This design was run with modified .lib files in place of the original ASAP7 PDK's. Gate delays, capacitances and power were changed (see the excerpt below), so these are not the results of the original ASAP7. The PDK's .lef, .gds and wire RC files are unchanged.

## src/rtl/gcn_phase_scheduler.sv

```systemverilog
// Phase sequencer for the GCN inference datapath: launches transformation, waits for
// combination, reads the result memory row by row and emits one argmax class per node.
module gcn_phase_scheduler #(
    parameter int FEATURE_ROWS   = 6,
    parameter int NUM_OF_NODES   = 6,
    parameter int WEIGHT_COLS    = 3,
    parameter int DOT_PROD_WIDTH = 16,
    parameter int TIMEOUT_CYCLES = 1023,
    parameter int FEATURE_WIDTH  = $clog2(FEATURE_ROWS),
    parameter int WEIGHT_WIDTH   = $clog2(WEIGHT_COLS)
) (
    input  logic                                           clk,
    input  logic                                           reset,
    input  logic                                           start,
    output logic                                           start_trans,
    input  logic                                           done_trans,
    input  logic                                           done_comb,
    output logic [FEATURE_WIDTH-1:0]                       read_row_adj,
    input  logic [0:WEIGHT_COLS-1][DOT_PROD_WIDTH-1:0]     fm_wm_adj_out,
    output logic                                           class_valid,
    output logic [FEATURE_WIDTH-1:0]                       class_node,
    output logic [WEIGHT_WIDTH-1:0]                        class_idx,
    output logic                                           busy,
    output logic                                           done_gcn,
    output logic                                           error
);

    localparam int                       CNT_WIDTH = $clog2(TIMEOUT_CYCLES + 1);
    localparam logic [CNT_WIDTH-1:0]     CNT_LAST  = CNT_WIDTH'(TIMEOUT_CYCLES - 1);
    localparam logic [FEATURE_WIDTH-1:0] ROW_LAST  = FEATURE_WIDTH'(NUM_OF_NODES - 1);

    typedef enum logic [2:0] {
        S_IDLE  = 3'd0,
        S_TRANS = 3'd1,
        S_COMB  = 3'd2,
        S_READ  = 3'd3,
        S_DRAIN = 3'd4,
        S_DONE  = 3'd5,
        S_ERR   = 3'd6
    } state_t;

    state_t                   state_q, state_d;
    logic [CNT_WIDTH-1:0]     cnt_q, cnt_d;
    logic [FEATURE_WIDTH-1:0] row_q, row_d;
    logic                     v1_q;
    logic [FEATURE_WIDTH-1:0] node1_q;
    logic                     start_trans_q, class_valid_q, busy_q, done_gcn_q, error_q;
    logic [FEATURE_WIDTH-1:0] class_node_q;
    logic [WEIGHT_WIDTH-1:0]  class_idx_q;
    logic [WEIGHT_WIDTH-1:0]  argmax_s;

    // Strictly-greater update keeps the lowest index on ties.
    function automatic logic [WEIGHT_WIDTH-1:0] argmax_f(
        input logic [0:WEIGHT_COLS-1][DOT_PROD_WIDTH-1:0] row
    );
        logic signed [DOT_PROD_WIDTH-1:0] best;
        logic [WEIGHT_WIDTH-1:0]          idx;
        best = row[0];
        idx  = '0;
        for (int i = 1; i < WEIGHT_COLS; i++) begin
            if ($signed(row[i]) > best) begin
                best = row[i];
                idx  = WEIGHT_WIDTH'(i);
            end
        end
        return idx;
    endfunction

    assign argmax_s = argmax_f(fm_wm_adj_out);

    // Next-state, phase counter and read address.
    always_comb begin
        state_d = state_q;
        cnt_d   = cnt_q + CNT_WIDTH'(1);
        row_d   = '0;
        case (state_q)
            S_IDLE: begin
                cnt_d = '0;
                if (start) state_d = S_TRANS;
                else       state_d = S_IDLE;
            end
            S_TRANS: begin
                if (done_trans) begin
                    state_d = S_COMB;
                    cnt_d   = '0;
                end else if (cnt_q == CNT_LAST) begin
                    state_d = S_ERR;
                end else begin
                    state_d = S_TRANS;
                end
            end
            S_COMB: begin
                if (done_comb) begin
                    state_d = S_READ;
                    cnt_d   = '0;
                end else if (cnt_q == CNT_LAST) begin
                    state_d = S_ERR;
                end else begin
                    state_d = S_COMB;
                end
            end
            S_READ: begin
                if (row_q == ROW_LAST) begin
                    state_d = S_DRAIN;
                    cnt_d   = '0;
                end else begin
                    row_d = row_q + FEATURE_WIDTH'(1);
                end
            end
            S_DRAIN: begin
                if (cnt_q == CNT_WIDTH'(1)) state_d = S_DONE;
                else                        state_d = S_DRAIN;
            end
            S_DONE: begin
                state_d = S_IDLE;
                cnt_d   = cnt_q;
            end
            S_ERR: begin
                state_d = S_ERR;
                cnt_d   = cnt_q;
            end
            default: begin
                state_d = S_IDLE;
                cnt_d   = '0;
            end
        endcase
    end

    // State, 2-stage class pipeline and registered outputs.
    always_ff @(posedge clk or posedge reset) begin
        if (reset) begin
            state_q       <= S_IDLE;
            cnt_q         <= '0;
            row_q         <= '0;
            v1_q          <= 1'b0;
            node1_q       <= '0;
            start_trans_q <= 1'b0;
            class_valid_q <= 1'b0;
            class_node_q  <= '0;
            class_idx_q   <= '0;
            busy_q        <= 1'b0;
            done_gcn_q    <= 1'b0;
            error_q       <= 1'b0;
        end else begin
            state_q       <= state_d;
            cnt_q         <= cnt_d;
            row_q         <= row_d;
            v1_q          <= (state_q == S_READ);
            node1_q       <= row_q;
            start_trans_q <= (state_q == S_IDLE) && start;
            class_valid_q <= v1_q;
            class_node_q  <= v1_q ? node1_q : '0;
            class_idx_q   <= v1_q ? argmax_s : '0;
            busy_q        <= (state_d inside {S_TRANS, S_COMB, S_READ, S_DRAIN});
            done_gcn_q    <= (state_d == S_DONE);
            error_q       <= (state_d == S_ERR);
        end
    end

    assign start_trans  = start_trans_q;
    assign read_row_adj = row_q;
    assign class_valid  = class_valid_q;
    assign class_node   = class_node_q;
    assign class_idx    = class_idx_q;
    assign busy         = busy_q;
    assign done_gcn     = done_gcn_q;
    assign error        = error_q;

endmodule

```

## config.mk

```make
export PLATFORM = asap7
export DESIGN_NAME = gcn_phase_scheduler
export DESIGN_NICKNAME = d
export VERILOG_FILES = /design/src/rtl/gcn_phase_scheduler.sv
export SDC_FILE = /design/constraint.sdc
export NUM_CORES = 1
export LEC_CHECK = 0
export BUFFER_PORTS_ARGS = -buffer_cell BUFx4_ASAP7_75t_R
export CORE_ASPECT_RATIO = 0.7
export CORE_UTILIZATION = 40
export CORNER = WC
export DETAILED_ROUTE_END_ITERATION = 16
export HOLD_SLACK_MARGIN = 15.0
export SLEW_MARGIN = 20
export SYNTH_ARGS = -nofsm -noshare
export SYNTH_HDL_FRONTEND = slang
export SYNTH_SLANG_ARGS = --single-unit
export WC_NLDM_LIB_FILES = /design/modified/asap7sc7p5t_AO_RVT_SS_nldm_211120.lib /design/modified/asap7sc7p5t_INVBUF_RVT_SS_nldm_220122.lib /design/modified/asap7sc7p5t_OA_RVT_SS_nldm_211120.lib /design/modified/asap7sc7p5t_SIMPLE_RVT_SS_nldm_211120.lib /design/modified/asap7sc7p5t_SEQ_RVT_SS_nldm_220123.lib
```

## constraint.sdc

```tcl
# times in ps, capacitances in fF
create_clock -name clk -period 920 [get_ports clk]
set_input_delay 92 -clock clk [delete_from_list [all_inputs] [get_ports clk]]
set_output_delay 92 -clock clk [all_outputs]
set_load 5 [all_outputs]
```

## asap7_excerpts/config.mk

```make
# Some lines of asap7/config.mk
# A value set with ?= is a default, which the design's own settings replace.
export DONT_USE_CELLS          = *x1p*_ASAP7* *xp*_ASAP7*
export DONT_USE_CELLS          += SDF* ICG*
export MIN_ROUTING_LAYER       ?= M2
export MIN_CLK_ROUTING_LAYER   ?= M4
export MAX_ROUTING_LAYER       ?= M7
```

## asap7_excerpts/tech.lef

```lef
# Some lines of asap7/lef/asap7_tech_1x_201209.lef
LAYER M1
  TYPE ROUTING ;
  DIRECTION VERTICAL ;
  PITCH 0.036 ;
  WIDTH 0.018 ;
END M1
LAYER M2
  TYPE ROUTING ;
  DIRECTION HORIZONTAL ;
  WIDTH 0.018 ;
  PITCH 0.045 0.036 ;
END M2
LAYER M3
  TYPE ROUTING ;
  DIRECTION VERTICAL ;
  PITCH 0.036 ;
  WIDTH 0.018 ;
END M3
LAYER M4
  TYPE ROUTING ;
  DIRECTION HORIZONTAL ;
  PITCH 0.048 ;
  WIDTH 0.024 ;
END M4
LAYER M5
  TYPE ROUTING ;
  DIRECTION VERTICAL ;
  PITCH 0.048 ;
  WIDTH 0.024 ;
END M5
LAYER M6
  TYPE ROUTING ;
  DIRECTION HORIZONTAL ;
  PITCH 0.064 ;
  WIDTH 0.032 ;
END M6
LAYER M7
  TYPE ROUTING ;
  DIRECTION VERTICAL ;
  PITCH 0.064 ;
  WIDTH 0.032 ;
  TYPE ROUTING ;
  DIRECTION VERTICAL ;
END M7
# Some lines of asap7/lef/asap7sc7p5t_28_R_1x_220121a.lef
SITE asap7sc7p5t
  CLASS CORE ;
  SIZE 0.054 BY 0.270 ;
END asap7sc7p5t
```

## asap7_excerpts/setRC.tcl

```tcl
# Some lines of asap7/setRC.tcl
# Resistance in kohm and capacitance in fF, per um of wire. Final timing uses extracted values instead.
set_layer_rc -layer M2 -resistance 4.62311E-02 -capacitance 1.84542E-01
set_layer_rc -layer M3 -resistance 3.63251E-02 -capacitance 1.53955E-01
set_layer_rc -layer M4 -resistance 2.03083E-02 -capacitance 1.89434E-01
set_layer_rc -layer M5 -resistance 1.93005E-02 -capacitance 1.71593E-01
set_layer_rc -layer M6 -resistance 1.18619E-02 -capacitance 1.76146E-01
set_layer_rc -layer M7 -resistance 1.25311E-02 -capacitance 1.47030E-01
set_wire_rc -signal -resistance 3.23151E-02 -capacitance 1.73323E-01
set_wire_rc -clock -resistance 5.13971E-02 -capacitance 1.44549E-01
```

## asap7_excerpts/modified/cells.lib

```liberty
/* modified .lib: these are not the original PDK's values */
/* An excerpt, not the whole library; the values are the modified ones that the flow read. Cells:
   for some kinds of gate, the type with the most total area after synthesis of run 1. Some cells of
   the worst setup path after layout of run 1 are included. Some of that path's arcs have their
   delay table, with only the index points near the path's slews and loads. Where several tables fit
   an arc's edges, the slowest sets its delay; tables that set no delay on this path are left out.
   The other tables are samples, cut to their first index points. All files have the units and
   conditions of the first. Everything else is left out. */
/* /design/modified/asap7sc7p5t_AO_RVT_SS_nldm_211120.lib (modified) */
library (asap7sc7p5t_AO_RVT_SS_nldm_211120) {
  delay_model : table_lookup;
  capacitive_load_unit (1,ff);
  leakage_power_unit : "1pW";
  time_unit : "1ps";
  voltage_unit : "1V";
  input_threshold_pct_fall : 50;
  input_threshold_pct_rise : 50;
  nom_voltage : 0.63;
  output_threshold_pct_fall : 50;
  output_threshold_pct_rise : 50;
  slew_lower_threshold_pct_fall : 10;
  slew_lower_threshold_pct_rise : 10;
  slew_upper_threshold_pct_fall : 90;
  slew_upper_threshold_pct_rise : 90;
  lu_table_template (delay_template_7x7_x1) {
    variable_1 : input_net_transition;
    variable_2 : total_output_net_capacitance;
  }
  cell (AO21x1_ASAP7_75t_R) {
    area : 0.08748;
    leakage_power () {
      value : 1771.08;
    }
    pin (Y) {
      direction : output;
      function : "(A1 * A2) + (B)";
    }
    pin (A1) {
      direction : input;
      capacitance : 0.473346;
    }
    pin (A2) {
      direction : input;
      capacitance : 0.485992;
    }
    pin (B) {
      direction : input;
      capacitance : 0.48681;
    }
  }
  cell (AO221x2_ASAP7_75t_R) {
    area : 0.16038;
    pin (Y) {
      direction : output;
      function : "(A1 * A2) + (B1 * B2) + (C)";
      timing () {
        related_pin : "A1";
        timing_sense : positive_unate;
        timing_type : combinational;
        when : "(A2 * B1 * !B2 * !C)";
        cell_fall (delay_template_7x7_x1) {
          index_1 ("20, 40");
          index_2 ("2.88, 5.76");
          values ( \
            "86.2983, 99.9714", \
            "91.3329, 104.958" \
          );
        }
      }
    }
    pin (A1) {
      direction : input;
      capacitance : 0.401569;
    }
    pin (A2) {
      direction : input;
      capacitance : 0.372205;
    }
    pin (B1) {
      direction : input;
      capacitance : 0.44488;
    }
    pin (B2) {
      direction : input;
      capacitance : 0.414541;
    }
    pin (C) {
      direction : input;
      capacitance : 0.411987;
    }
  }
}
/* /design/modified/asap7sc7p5t_INVBUF_RVT_SS_nldm_220122.lib (modified) */
library (asap7sc7p5t_INVBUF_RVT_SS_nldm_211120) {
  lu_table_template (delay_template_7x7_x1) {
    variable_1 : input_net_transition;
    variable_2 : total_output_net_capacitance;
  }
  power_lut_template (power_template_7x7_x1) {
    variable_1 : input_transition_time;
    variable_2 : total_output_net_capacitance;
  }
  cell (BUFx2_ASAP7_75t_R) {
    area : 0.0729;
    leakage_power () {
      value : 2244.22;
    }
    pin (Y) {
      direction : output;
      function : "A";
    }
    pin (A) {
      direction : input;
      capacitance : 0.59767;
    }
  }
  cell (BUFx3_ASAP7_75t_R) {
    area : 0.08748;
    pin (Y) {
      direction : output;
      function : "A";
      timing () {
        related_pin : "A";
        timing_sense : positive_unate;
        timing_type : combinational;
        cell_fall (delay_template_7x7_x1) {
          index_1 ("20, 40, 80");
          index_2 ("5.76, 11.52, 23.04");
          values ( \
            "62.2173, 78.1184, 108.257", \
            "73.2651, 89.1597, 119.083", \
            "91.0188, 107.268, 137.367" \
          );
        }
      }
    }
    pin (A) {
      direction : input;
      capacitance : 0.693494;
    }
  }
  cell (INVx1_ASAP7_75t_R) {
    area : 0.04374;
    leakage_power () {
      value : 898.091;
    }
    pin (Y) {
      direction : output;
      function : "!A";
      timing () {
        related_pin : "A";
        timing_sense : negative_unate;
        timing_type : combinational;
        cell_rise (delay_template_7x7_x1) {
          index_1 ("5, 10, 20");
          index_2 ("0.72, 1.44, 2.88");
          values ( \
            "16.6925, 24.5671, 40.1162", \
            "19.6652, 27.5942, 43.161", \
            "25.5528, 33.6484, 49.2502" \
          );
        }
      }
      internal_power () {
        related_pin : "A";
        rise_power (power_template_7x7_x1) {
          index_1 ("5, 10");
          index_2 ("0.72, 1.44, 2.88");
          values ( \
            "0.140941, 0.143117, 0.144664", \
            "0.136912, 0.140014, 0.141837" \
          );
        }
      }
    }
    pin (A) {
      direction : input;
      capacitance : 0.555615;
    }
  }
}
/* /design/modified/asap7sc7p5t_OA_RVT_SS_nldm_211120.lib (modified) */
library (asap7sc7p5t_OA_RVT_SS_nldm_211120) {
  lu_table_template (delay_template_7x7_x1) {
    variable_1 : input_net_transition;
    variable_2 : total_output_net_capacitance;
  }
  cell (OA211x2_ASAP7_75t_R) {
    area : 0.11664;
    pin (Y) {
      direction : output;
      function : "(A1 * B * C) + (A2 * B * C)";
      timing () {
        related_pin : "C";
        timing_sense : positive_unate;
        timing_type : combinational;
        when : "(A1 * A2 * B)";
        cell_fall (delay_template_7x7_x1) {
          index_1 ("10, 20, 40, 80");
          index_2 ("1.44, 2.88");
          values ( \
            "68.267, 75.8051", \
            "72.307, 79.8575", \
            "81.2143, 88.7225", \
            "99.2828, 106.696" \
          );
        }
      }
    }
    pin (A1) {
      direction : input;
      capacitance : 0.479669;
    }
    pin (A2) {
      direction : input;
      capacitance : 0.510287;
    }
    pin (B) {
      direction : input;
      capacitance : 0.386839;
    }
    pin (C) {
      direction : input;
      capacitance : 0.397665;
    }
  }
  cell (OA21x2_ASAP7_75t_R) {
    area : 0.10206;
    leakage_power () {
      value : 2595.51;
    }
    pin (Y) {
      direction : output;
      function : "(A1 * B) + (A2 * B)";
    }
    pin (A1) {
      direction : input;
      capacitance : 0.543785;
    }
    pin (A2) {
      direction : input;
      capacitance : 0.575499;
    }
    pin (B) {
      direction : input;
      capacitance : 0.563504;
    }
  }
}
/* /design/modified/asap7sc7p5t_SIMPLE_RVT_SS_nldm_211120.lib (modified) */
library (asap7sc7p5t_SIMPLE_RVT_SS_nldm_211120) {
  lu_table_template (delay_template_7x7_x1) {
    variable_1 : input_net_transition;
    variable_2 : total_output_net_capacitance;
  }
  power_lut_template (power_template_7x7_x1) {
    variable_1 : input_transition_time;
    variable_2 : total_output_net_capacitance;
  }
  cell (AND2x2_ASAP7_75t_R) {
    area : 0.08748;
    leakage_power () {
      value : 4381.41;
    }
    pin (Y) {
      direction : output;
      function : "(A * B)";
      internal_power () {
        related_pin : "B";
        rise_power (power_template_7x7_x1) {
          index_1 ("5, 10");
          index_2 ("1.44, 2.88");
          values ( \
            "0.154121, 0.160837", \
            "0.152236, 0.158507" \
          );
        }
      }
    }
    pin (A) {
      direction : input;
      capacitance : 0.55042;
    }
    pin (B) {
      direction : input;
      capacitance : 0.603177;
    }
  }
  cell (AND3x1_ASAP7_75t_R) {
    area : 0.08748;
    pin (Y) {
      direction : output;
      function : "(A * B * C)";
      timing () {
        related_pin : "C";
        timing_sense : positive_unate;
        timing_type : combinational;
        cell_rise (delay_template_7x7_x1) {
          index_1 ("40, 80");
          index_2 ("0.72, 1.44");
          values ( \
            "64.3247, 73.5177", \
            "73.8523, 83.3028" \
          );
        }
      }
    }
    pin (A) {
      direction : input;
      capacitance : 0.674862;
    }
    pin (B) {
      direction : input;
      capacitance : 0.628694;
    }
    pin (C) {
      direction : input;
      capacitance : 0.627722;
    }
  }
  cell (MAJx2_ASAP7_75t_R) {
    area : 0.13122;
    leakage_power () {
      value : 4816.26;
    }
    pin (Y) {
      direction : output;
      function : "(A * B) + (A * C) + (B * C)";
      timing () {
        related_pin : "A";
        timing_sense : positive_unate;
        timing_type : combinational;
        cell_rise (delay_template_7x7_x1) {
          index_1 ("5, 10, 20");
          index_2 ("1.44, 2.88, 5.76");
          values ( \
            "43.4427, 51.5113, 65.4838", \
            "45.5325, 53.5786, 67.5681", \
            "49.9125, 57.941, 71.9039" \
          );
        }
      }
    }
    pin (A) {
      direction : input;
      capacitance : 0.522527;
    }
    pin (B) {
      direction : input;
      capacitance : 0.983456;
    }
    pin (C) {
      direction : input;
      capacitance : 0.829664;
    }
  }
  cell (NAND2x1_ASAP7_75t_R) {
    area : 0.08748;
    leakage_power () {
      value : 1244.28;
    }
    pin (Y) {
      direction : output;
      function : "(!A) + (!B)";
      timing () {
        related_pin : "A";
        timing_sense : negative_unate;
        timing_type : combinational;
        cell_rise (delay_template_7x7_x1) {
          index_1 ("5, 10");
          index_2 ("0.72, 1.44, 2.88");
          values ( \
            "16.3039, 21.4736, 31.5953", \
            "18.0948, 23.3089, 33.4725" \
          );
        }
      }
    }
    pin (A) {
      direction : input;
      capacitance : 0.989642;
    }
    pin (B) {
      direction : input;
      capacitance : 0.989155;
    }
  }
  cell (NOR2x1_ASAP7_75t_R) {
    area : 0.08748;
    leakage_power () {
      value : 2975.57;
    }
    pin (Y) {
      direction : output;
      function : "(!A * !B)";
      timing () {
        related_pin : "B";
        timing_sense : negative_unate;
        timing_type : combinational;
        cell_rise (delay_template_7x7_x1) {
          index_1 ("10, 20, 40");
          index_2 ("0.72, 1.44");
          values ( \
            "19.8385, 26.8454", \
            "24.2753, 31.2332", \
            "30.125, 39.487" \
          );
        }
      }
    }
    pin (A) {
      direction : input;
      capacitance : 0.977813;
    }
    pin (B) {
      direction : input;
      capacitance : 0.99388;
    }
  }
  cell (OR3x1_ASAP7_75t_R) {
    area : 0.08748;
    leakage_power () {
      value : 2066.99;
    }
    pin (Y) {
      direction : output;
      function : "(A) + (B) + (C)";
      timing () {
        related_pin : "C";
        timing_sense : positive_unate;
        timing_type : combinational;
        cell_rise (delay_template_7x7_x1) {
          index_1 ("20, 40, 80");
          index_2 ("0.72, 1.44, 2.88");
          values ( \
            "31.2682, 37.2543, 48.7388", \
            "38.7112, 44.7332, 56.2537", \
            "48.9123, 54.9889, 66.5274" \
          );
        }
      }
    }
    pin (A) {
      direction : input;
      capacitance : 0.472294;
    }
    pin (B) {
      direction : input;
      capacitance : 0.439377;
    }
    pin (C) {
      direction : input;
      capacitance : 0.439825;
    }
  }
  cell (TIEHIx1_ASAP7_75t_R) {
    area : 0.04374;
    leakage_power () {
      value : 1.27523;
    }
    pin (H) {
      direction : output;
      function : "1";
    }
  }
  cell (XNOR2x1_ASAP7_75t_R) {
    area : 0.17496;
    pin (Y) {
      direction : output;
      function : "(A * B) + (!A * !B)";
      timing () {
        related_pin : "B";
        timing_sense : positive_unate;
        timing_type : combinational;
        when : "A";
        cell_fall (delay_template_7x7_x1) {
          index_1 ("10, 20, 40, 80");
          index_2 ("0.72, 1.44");
          values ( \
            "31.2221, 35.5044", \
            "35.3501, 39.637", \
            "42.9504, 47.1974", \
            "53.7613, 58.1157" \
          );
        }
      }
    }
    pin (A) {
      direction : input;
      capacitance : 1.42096;
    }
    pin (B) {
      direction : input;
      capacitance : 1.42996;
    }
  }
  cell (XNOR2x2_ASAP7_75t_R) {
    area : 0.16038;
    leakage_power () {
      value : 5444.73;
    }
    pin (Y) {
      direction : output;
      function : "(A * B) + (!A * !B)";
    }
    pin (A) {
      direction : input;
      capacitance : 0.920235;
    }
    pin (B) {
      direction : input;
      capacitance : 0.875967;
    }
  }
}
/* /design/modified/asap7sc7p5t_SEQ_RVT_SS_nldm_220123.lib (modified) */
library (asap7sc7p5t_SEQ_RVT_SS_nldm_220123) {
  lu_table_template (delay_template_7x7) {
    variable_1 : input_net_transition;
    variable_2 : total_output_net_capacitance;
  }
  power_lut_template (passive_power_template_7x1) {
    variable_1 : input_transition_time;
  }
  cell (DFFASRHQNx1_ASAP7_75t_R) {
    area : 0.37908;
    leakage_power () {
      value : 5646.19;
    }
    pin (QN) {
      direction : output;
      function : "IQN";
      timing () {
        related_pin : "CLK";
        timing_sense : non_unate;
        timing_type : rising_edge;
        cell_rise (delay_template_7x7) {
          index_1 ("5, 10, 20");
          index_2 ("0.72, 1.44");
          values ( \
            "140.265, 155.388", \
            "143.691, 158.841", \
            "150.607, 165.772" \
          );
        }
      }
    }
    pin (CLK) {
      direction : input;
      capacitance : 0.390584;
      internal_power () {
        when : "(!D * !RESETN * !SETN * !QN)";
        rise_power (passive_power_template_7x1) {
          index_1 ("5, 10, 20");
          values ( \
            "0.26109, 0.259156, 0.256093" \
          );
        }
      }
    }
    pin (D) {
      direction : input;
      capacitance : 0.47503;
    }
    pin (RESETN) {
      direction : input;
      capacitance : 0.633622;
    }
    pin (SETN) {
      direction : input;
      capacitance : 0.923769;
    }
    ff (IQN,IQNN) {
      clear : "!SETN";
      clocked_on : "CLK";
      next_state : "!D";
      preset : "!RESETN";
    }
  }
}
```

Results with the modified .lib:
### Use of the excerpt's cells after synthesis of run 1

Instances and area
* DFFASRHQNx1: count 30, total area 11.372 µm²
* INVx1: count 61, total area 2.668 µm²
* AND2x2: count 23, total area 2.012 µm²
* AND3x1: count 23, total area 2.012 µm²
* OA21x2: count 19, total area 1.939 µm²
* OA211x2: count 16, total area 1.866 µm²
* OR3x1: count 21, total area 1.837 µm²
* NAND2x1: count 20, total area 1.750 µm²
* XNOR2x2: count 9, total area 1.443 µm²
* AO21x1: count 16, total area 1.400 µm²
* NOR2x1: count 15, total area 1.312 µm²
* BUFx2: count 9, total area 0.656 µm²
* MAJx2: count 5, total area 0.656 µm²
* XNOR2x1: count 2, total area 0.350 µm²
* BUFx3: count 2, total area 0.175 µm²
* AO221x2: count 1, total area 0.160 µm²
* TIEHIx1: count 1, total area 0.044 µm²
* types not in the excerpt (21): count 77, total area 10.002 µm²
* all cells: count 350, total area 41.655 µm²

### Worst setup path after layout of run 1, arc by arc

Loads are pin plus wire capacitance. Wire resistance can move a delay away from a plain table lookup.

* path type: input to register
* input arrival: 92.0 ps

Arcs
* BUFx4: timing arc A -> Y, edges fall -> fall, wire delay to the input 0.1 ps, slew at the input 0.2 ps, output load 2.92 fF, arc delay 60.7 ps
* XNOR2x1: timing arc B -> Y, edges fall -> fall, wire delay to the input 0.8 ps, slew at the input 32.7 ps, output load 0.63 fF, arc delay 39.6 ps
* OA211x2: timing arc C -> Y, edges fall -> fall, wire delay to the input 0.1 ps, slew at the input 20.4 ps, output load 0.96 fF, arc delay 70.0 ps
* OA211x2: timing arc C -> Y, edges fall -> fall, wire delay to the input 0.1 ps, slew at the input 25.9 ps, output load 1.56 fF, arc delay 75.5 ps
* OA211x2: timing arc B -> Y, edges fall -> fall, wire delay to the input 0.1 ps, slew at the input 29.6 ps, output load 1.40 fF, arc delay 72.9 ps
* AO221x2: timing arc A1 -> Y, edges fall -> fall, wire delay to the input 0.1 ps, slew at the input 28.7 ps, output load 4.93 fF, arc delay 97.9 ps
* BUFx3: timing arc A -> Y, edges fall -> fall, wire delay to the input 0.2 ps, slew at the input 58.0 ps, output load 9.24 fF, arc delay 89.6 ps
* OA211x2: timing arc C -> Y, edges fall -> fall, wire delay to the input 2.8 ps, slew at the input 66.0 ps, output load 1.05 fF, arc delay 90.9 ps
* NOR2x1: timing arc B -> Y, edges fall -> rise, wire delay to the input 0.1 ps, slew at the input 26.7 ps, output load 1.04 fF, arc delay 29.7 ps
* AND5x1: timing arc A -> Y, edges rise -> rise, wire delay to the input 0.1 ps, slew at the input 39.7 ps, output load 2.07 fF, arc delay 107.1 ps
* AND3x1: timing arc C -> Y, edges rise -> rise, wire delay to the input 0.2 ps, slew at the input 67.7 ps, output load 0.65 fF, arc delay 70.0 ps
* OR3x1: timing arc C -> Y, edges rise -> rise, wire delay to the input 0.1 ps, slew at the input 30.8 ps, output load 0.95 fF, arc delay 37.2 ps
* OA221x2: timing arc B2 -> Y, edges rise -> rise, wire delay to the input 0.1 ps, slew at the input 23.6 ps, output load 0.81 fF, arc delay 39.4 ps

* arrival: 977.4 ps
* data required time: 1002.1 ps
* path slack: 24.7 ps

Results with the modified .lib:
==> metrics.yaml, run 1 <==
status: "finished clean"
cts.path.max_buffers: 2
antenna_left: 0
cpPeakStageDelay_ps: 107
ios: 66
grt_max_degree: 15
p_leak_uw: 0.836
worstSetupStartpointType: "input pin"
ctsResizeCount: 0
cp_slowest_cell: "AND5x1"
tightestPinTransition_ps: 183
wire_per_inst_um: 1.72
initial_utilization_pct: 41.0
syn_inst: 350
setup_viol: 0
grt_usage_pct: 7.97
wirelength_um: 967
critical_path_class: "in2reg"
antenna_cells: 0
rows: 31
finalClockSkew_ps: 9.33
pre_cts_slack_ps: -117
cp-end-kind: "register"
utilization_pct: 55.1
cts_sinks: 30
cap_violations: 0
power.density_nw_per_um2: 2610
nFillCells: 611
grt_pass1_wl_um: 1570
cts.clk_slew.worst_paths_ps: 48
max_slew_margin_pct: 42.7
overflow: 0
wl_m3_um: 420
hpwl_um: 815
cp_top_family: "compound AO/OA/AOI/OAI gates"
via_count: 3795
drt_iter0_drc: 162
tritoncts: "built"
hold_viol_final: 0
core-area_sq_um: 102
postCtsSetupBuffers: 0
most-common-layout-cells: "BUFx4 (70), INVx1 (61), BUFx2 (52)"
path_buf_inv: 2
m2_length_um: 432
drc: 0
cp.required_ps: 1002
cp.arrival_ps: 977
cts-root-buf: "BUFx4"
firstDrtPassIters: 4
drv_slew: 0
grt_pass1_vias: 3526
period_share_pct: 97.3
place.port_buffers: 65
insertion_delay_ps: 132
vdd_drop_max_mv: 0.897
htreeDepth: 2
critPathMaxFanout: 11
rrSetupSlack_ps: 60
layout-drive-gt1-share_pct: 45.3
worst_path_most_repeated_cell: "OA211x2"
cts_buffers: 5
holdCritPathClass: "in2async"
fp.dieArea_sq_um: 150
async_flop_share_pct: 100
seq_area_frac_synth_pct: 27.3
wl_m4_um: 84
ys_warn_count: 1
syn_avg_cell_area_sq_um: 0.119
cp-startpoint: "fm_wm_adj_out[41]"
max_freq_mhz: 1120
viasPerCell: 6.74
synth-main-ff-cell: "DFFASRHQNx1"
hold_buffers: 3
gp_congestion: 0.582
final_common_cell: "BUFx4"
die_height_um: 10.5
worst_slack_ps: 24.7
synth.cell_area_sq_um: 41.7
yosys.cell_types.count: 38
areaGrowthSynthToFinish_pct: 34.4
fp.dieW_um: 14.2
rr_startpoint: "state_q[1]"
synth_seq_cells: 30
layout.nets: 553
rsz0062_at_grt: "false"
highest_layer: "M5"
crit_chain: "BUFx4, XNOR2x1, OA211x2, OA211x2, OA211x2, AO221x2, BUFx3, OA211x2, NOR2x1, AND5x1, AND3x1, OR3x1, OA221x2"
period_needed_ps: 895
metrics by stage:
step / area (sq um) / TNS, ps / cells / power, uW / hold WS, ps
global placement: 54.8 / -227 / 550 / 127 / 115
finish: 56.0 / 0 / 563 / 146 / 52.3
detailed placement: 55.0 / -234 / 552 / 127 / 115
CTS: 56.0 / 0 / 563 / 146 / 50.6
floorplan: 42.9 / -37.0 / 379 / 108 / 100
global route: 56.0 / 0 / 563 / 152 / 47.8
metal layers:
metal | vias up | GRT usage [%]
M7 | - | 0
M6 | 0 | 0
M5 | 0 | 1.53
M4 | 38 | 2.24
M3 | 202 | 14.3
M2 | 2071 | 20.9
M1 | 1484 | -
synth_stat cells (8+ instances only):
cell	n	area share [%]
OA21x2	19	4.7
NOR2x1	15	3.2
OR3x1	21	4.4
AO21x1	16	3.4
INVx1	61	6.4
AND3x1	23	4.8
XOR2x2	8	3.1
BUFx2	9	1.6
OR4x1	12	2.9
OA211x2	16	4.5
DFFASRHQNx1	30	27
AND2x2	23	4.8
NAND2x1	20	4.2
AND4x1	8	2.0
XNOR2x2	9	3.5
final cells by class:
class | instances | area [sq um] | share of cell area, %
tie | 30 | 1.31 | 2.34
clock buffer | 7 | 0.714 | 1.28
timing repair buffer | 126 | 11.5 | 20.5
tap | 62 | 1.81 | 3.23
sequential | 30 | 11.4 | 20.3
clock inverter | 1 | 0.0437 | 0.0781
inverter | 61 | 2.68 | 4.79
multi-input combinational | 246 | 26.6 | 47.5
state kept, by name (all words and copies together), names as in the netlist, 2 cells and up:
register and flops:
cnt_q 10, class_node 3, node1_q 3, read_row_adj 3, state_q 3, class_idx 2
tightest hold or removal path, cell delays in order:
cell and delay [ps]:
BUFx2 37, BUFx4 62, BUFx2 52, INVx2 30
logic make-up (layout without fill, tap and decap cells):
kind of cell / count (synthesis) / count (layout) / share of synthesized area, %
AO/OA/AOI/OAI: 90 / 90 / 26.0
XOR/XNOR: 19 / 19 / 7.39
adder cells (fa/ha/maj): 5 / 5 / 1.58
buffers and inverters: 73 / 195 / 8.75
flip-flops: 30 / 30 / 27.3
other: 1 / 30 / 0.105
AND/OR/NAND/NOR: 132 / 132 / 28.8
power by group:
group / switching (uW) / internal (uW) / leakage (uW)
Combinational: 40.3 / 43.3 / 0.739
Sequential: 4.75 / 37.6 / 0.0831
Clock: 9.64 / 9.71 / 0.0142
Total: 54.7 / 90.6 / 0.836
worst paths after layout:
kind,depth (start not counted),endpoint
min reg2reg,1,class_node[2]
max in group asynchronous,6,class_idx[0]
min,4,class_node[1]
max reg2reg,9,cnt_q[9]
max,13,class_idx[0]
min in group clk,4,class_idx[1]
(Power assumes the default switching activity.)
==> inputs of run 2 (changes only) <==
Settings changed: GPL_TIMING_DRIVEN set to 0.
Results with the modified .lib:
==> run 2 against run 1 <==
Effect of this change:
- sequential share of layout area is 0.88 points higher
- clock skew is 0.90 ps lower
- sequential cell count stayed put
- hold slack better by 4.1 ps
- die area stayed put
- combinational power is 3.0% higher
- critical path depth stayed put
- clock power hardly changed
- via count is 3.6% lower
- critical endpoint is now class_idx[1]
==> metrics.yaml, run 2 (synthesized netlist as in run 1, its figures left out) <==
status: "finished clean"  # unchanged
worst_slack_ps: 20.3  # was 24.7 ps
cts-root-buf: "BUFx4"  # unchanged
rrSetupSlack_ps: 23  # was 60 ps
antenna_left: 0  # unchanged
drv_slew: 0  # unchanged
worstSetupStartpointType: "input pin"  # unchanged
wire_per_inst_um: 1.85  # was 1.72 um
period_share_pct: 97.8  # was 97.3%
ios: 66  # unchanged
cp.required_ps: 983  # was 1002 ps
grt_pass1_wl_um: 1530  # was 1570 um
instances_no_fill: 530  # was 563
rsz0062_at_grt: "false"  # unchanged
crit_end: "class_idx[1]"  # was class_idx[0]
grt_usage_pct: 7.93  # was 7.97%
die_height_um: 10.5  # unchanged
wirelength_um: 979  # was 967 um
max_slew_margin_pct: 44.4  # was 42.7%
cts.path.max_buffers: 2  # unchanged
rows: 31  # unchanged
p_leak_uw: 0.801  # was 0.836 uW
cp.arrival_ps: 963  # was 977 ps
cp-end-kind: "register"  # unchanged
vdd_drop_max_mv: 0.897  # about the same
grt_max_degree: 17  # was 15
viasPerCell: 6.90  # was 6.74
place.port_buffers: 65  # unchanged
layout-drive-gt1-share_pct: 42.3  # was 45.3%
finalClockSkew_ps: 8.44  # was 9.33 ps
tightestPinTransition_ps: 178  # was 183 ps
drc: 0  # unchanged
placed_area_sq_um: 51.5  # was 55.0 sq um
top_register: "cnt_q"  # unchanged
grt_pass1_vias: 3221  # was 3526
cts.clk_slew.worst_paths_ps: 44  # was 48 ps
firstDrtPassIters: 4  # unchanged
cts_buffers: 5  # unchanged
placed_cells: 507  # was 552
hpwl_um: 780  # was 815 um
cts_sinks: 30  # unchanged
cp-startpoint: "fm_wm_adj_out[42]"  # was fm_wm_adj_out[41]
fp.dieArea_sq_um: 150  # unchanged
antenna_cells: 0  # unchanged
critPathMaxFanout: 8  # was 11
max_freq_mhz: 1110  # was 1120 MHz
min_path_cells: 4
htreeDepth: 2  # unchanged
layout.nets: 520  # was 553
core-area_sq_um: 102  # unchanged
tritoncts: "built"  # unchanged
insertion_delay_ps: 131  # was 132 ps
r2r-end: "cnt_q[9]"  # unchanged
most-common-layout-cells: "BUFx4 (66), INVx1 (58), DFFASRHQNx1 (30), TIEHIx1 (30), AND2x2 (23)"  # was BUFx4 (70), INVx1 (61), BUFx2 (52)
final_common_cell: "BUFx4"  # unchanged
ff2ff_path_depth: 10  # was 9
drt_iter0_drc: 84  # was 162
wl_m3_um: 394  # was 420 um
rr_startpoint: "state_q[0]"  # was state_q[1]
initial_utilization_pct: 41.0  # unchanged
m2_length_um: 445  # was 432 um
fin_setup_tns_ps: 0  # unchanged
gp_congestion: 0.579  # was 0.582
hold_viol_final: 0  # unchanged
pre_cts_slack_ps: -175  # was -117 ps
wl_m4_um: 101  # was 84 um
areaGrowthSynthToFinish_pct: 28.8  # was 34.4%
critical_path_class: "in2reg"  # unchanged
largest_register_ff_count: 10  # unchanged
design_area_sq_um: 53.7  # was 56.0 sq um
fp.dieW_um: 14.2  # unchanged
power.density_nw_per_um2: 2760  # was 2610 nW/um^2
setup_viol: 0  # unchanged
via_count: 3657  # was 3795
holdCritPathClass: "in2reg"  # was in2async
overflow: 0  # unchanged
nFillCells: 572  # was 611
cap_violations: 0  # unchanged
period_needed_ps: 900  # was 895 ps
[run 2: how the worst min path moves through the flow]
stage                 startpoint       endpoint  slack, ps
5_1_grt                    start    start_trans         52
6_report       fm_wm_adj_out[15]   class_idx[1]         56
2_1_floorplan              start    start_trans        100
3_5_place_dp               reset  class_node[1]        139
4_1_cts                    reset  class_node[1]         18
3_3_place_gp          node1_q[2]  class_node[2]        139
[run 2: final cells by class]
cell class / instances / area (sq um) / area share (%)
Multi-Input combinational cell: 246 / 26.6 / 49.6
Sequential cell: 30 / 11.4 / 21.2
Timing Repair Buffer: 81 / 8.02 / 14.9
Inverter: 61 / 2.73 / 5.08
Tap cell: 62 / 1.81 / 3.37
Tie cell: 30 / 1.31 / 2.44
Buffer: 12 / 1.08 / 2.01
Clock buffer: 6 / 0.598 / 1.11
Clock inverter: 2 / 0.146 / 0.272
[run 2: timing repair]
action                                  in CTS  in global routing
setup buffers                                3                  8
hold buffers                                 2                  1
cloned                                       1                  0
endpoints found under the hold margin       15                  3
endpoints found under the setup margin       3                  2
gates resized for setup                      4                  8
pin swaps                                    2                 12
[run 2: metal layers]
| metal | global-route usage [%] | vias to the layer above | share of wire [%] |
|---|---|---|---|
| M1 | - | 1418 | - |
| M2 | 22.1 | 1968 | 45 |
| M3 | 12.7 | 230 | 40 |
| M4 | 2.46 | 41 | 10 |
| M5 | 1.84 | 0 | 3.9 |
| M6 | 0 | 0 | 0 |
| M7 | 0 | - | 0 |
[run 2: where the power goes]
group | internal, uW | switching (uW) | total, uW
sequential | 37.6 | 4.22 | 41.9
combinational | 44.9 | 41.3 | 86.9
clock | 9.16 | 10.2 | 19.3
[run 2: critical path: stages]
cell and delay [ps]:
BUFx4f 42, XNOR2x1 38, OA211x2 70, OA211x2 74, OA211x2 78, AO221x2 96, BUFx6f 70, OA211x2 70
OR4x1 80, OR4x1 78, OR4x1 83, AO21x1 56, AOI211x1 30
[run 2: per-stage QoR]
stage	hold slack, ps	total power (uW)	util (%)
floorplan	100	108	-
finish	56.4	148	52.8
CTS	17.8	146	52.0
global route	52.2	154	52.8
detailed placement	139	126	50.7
global placement	139	125	50.5
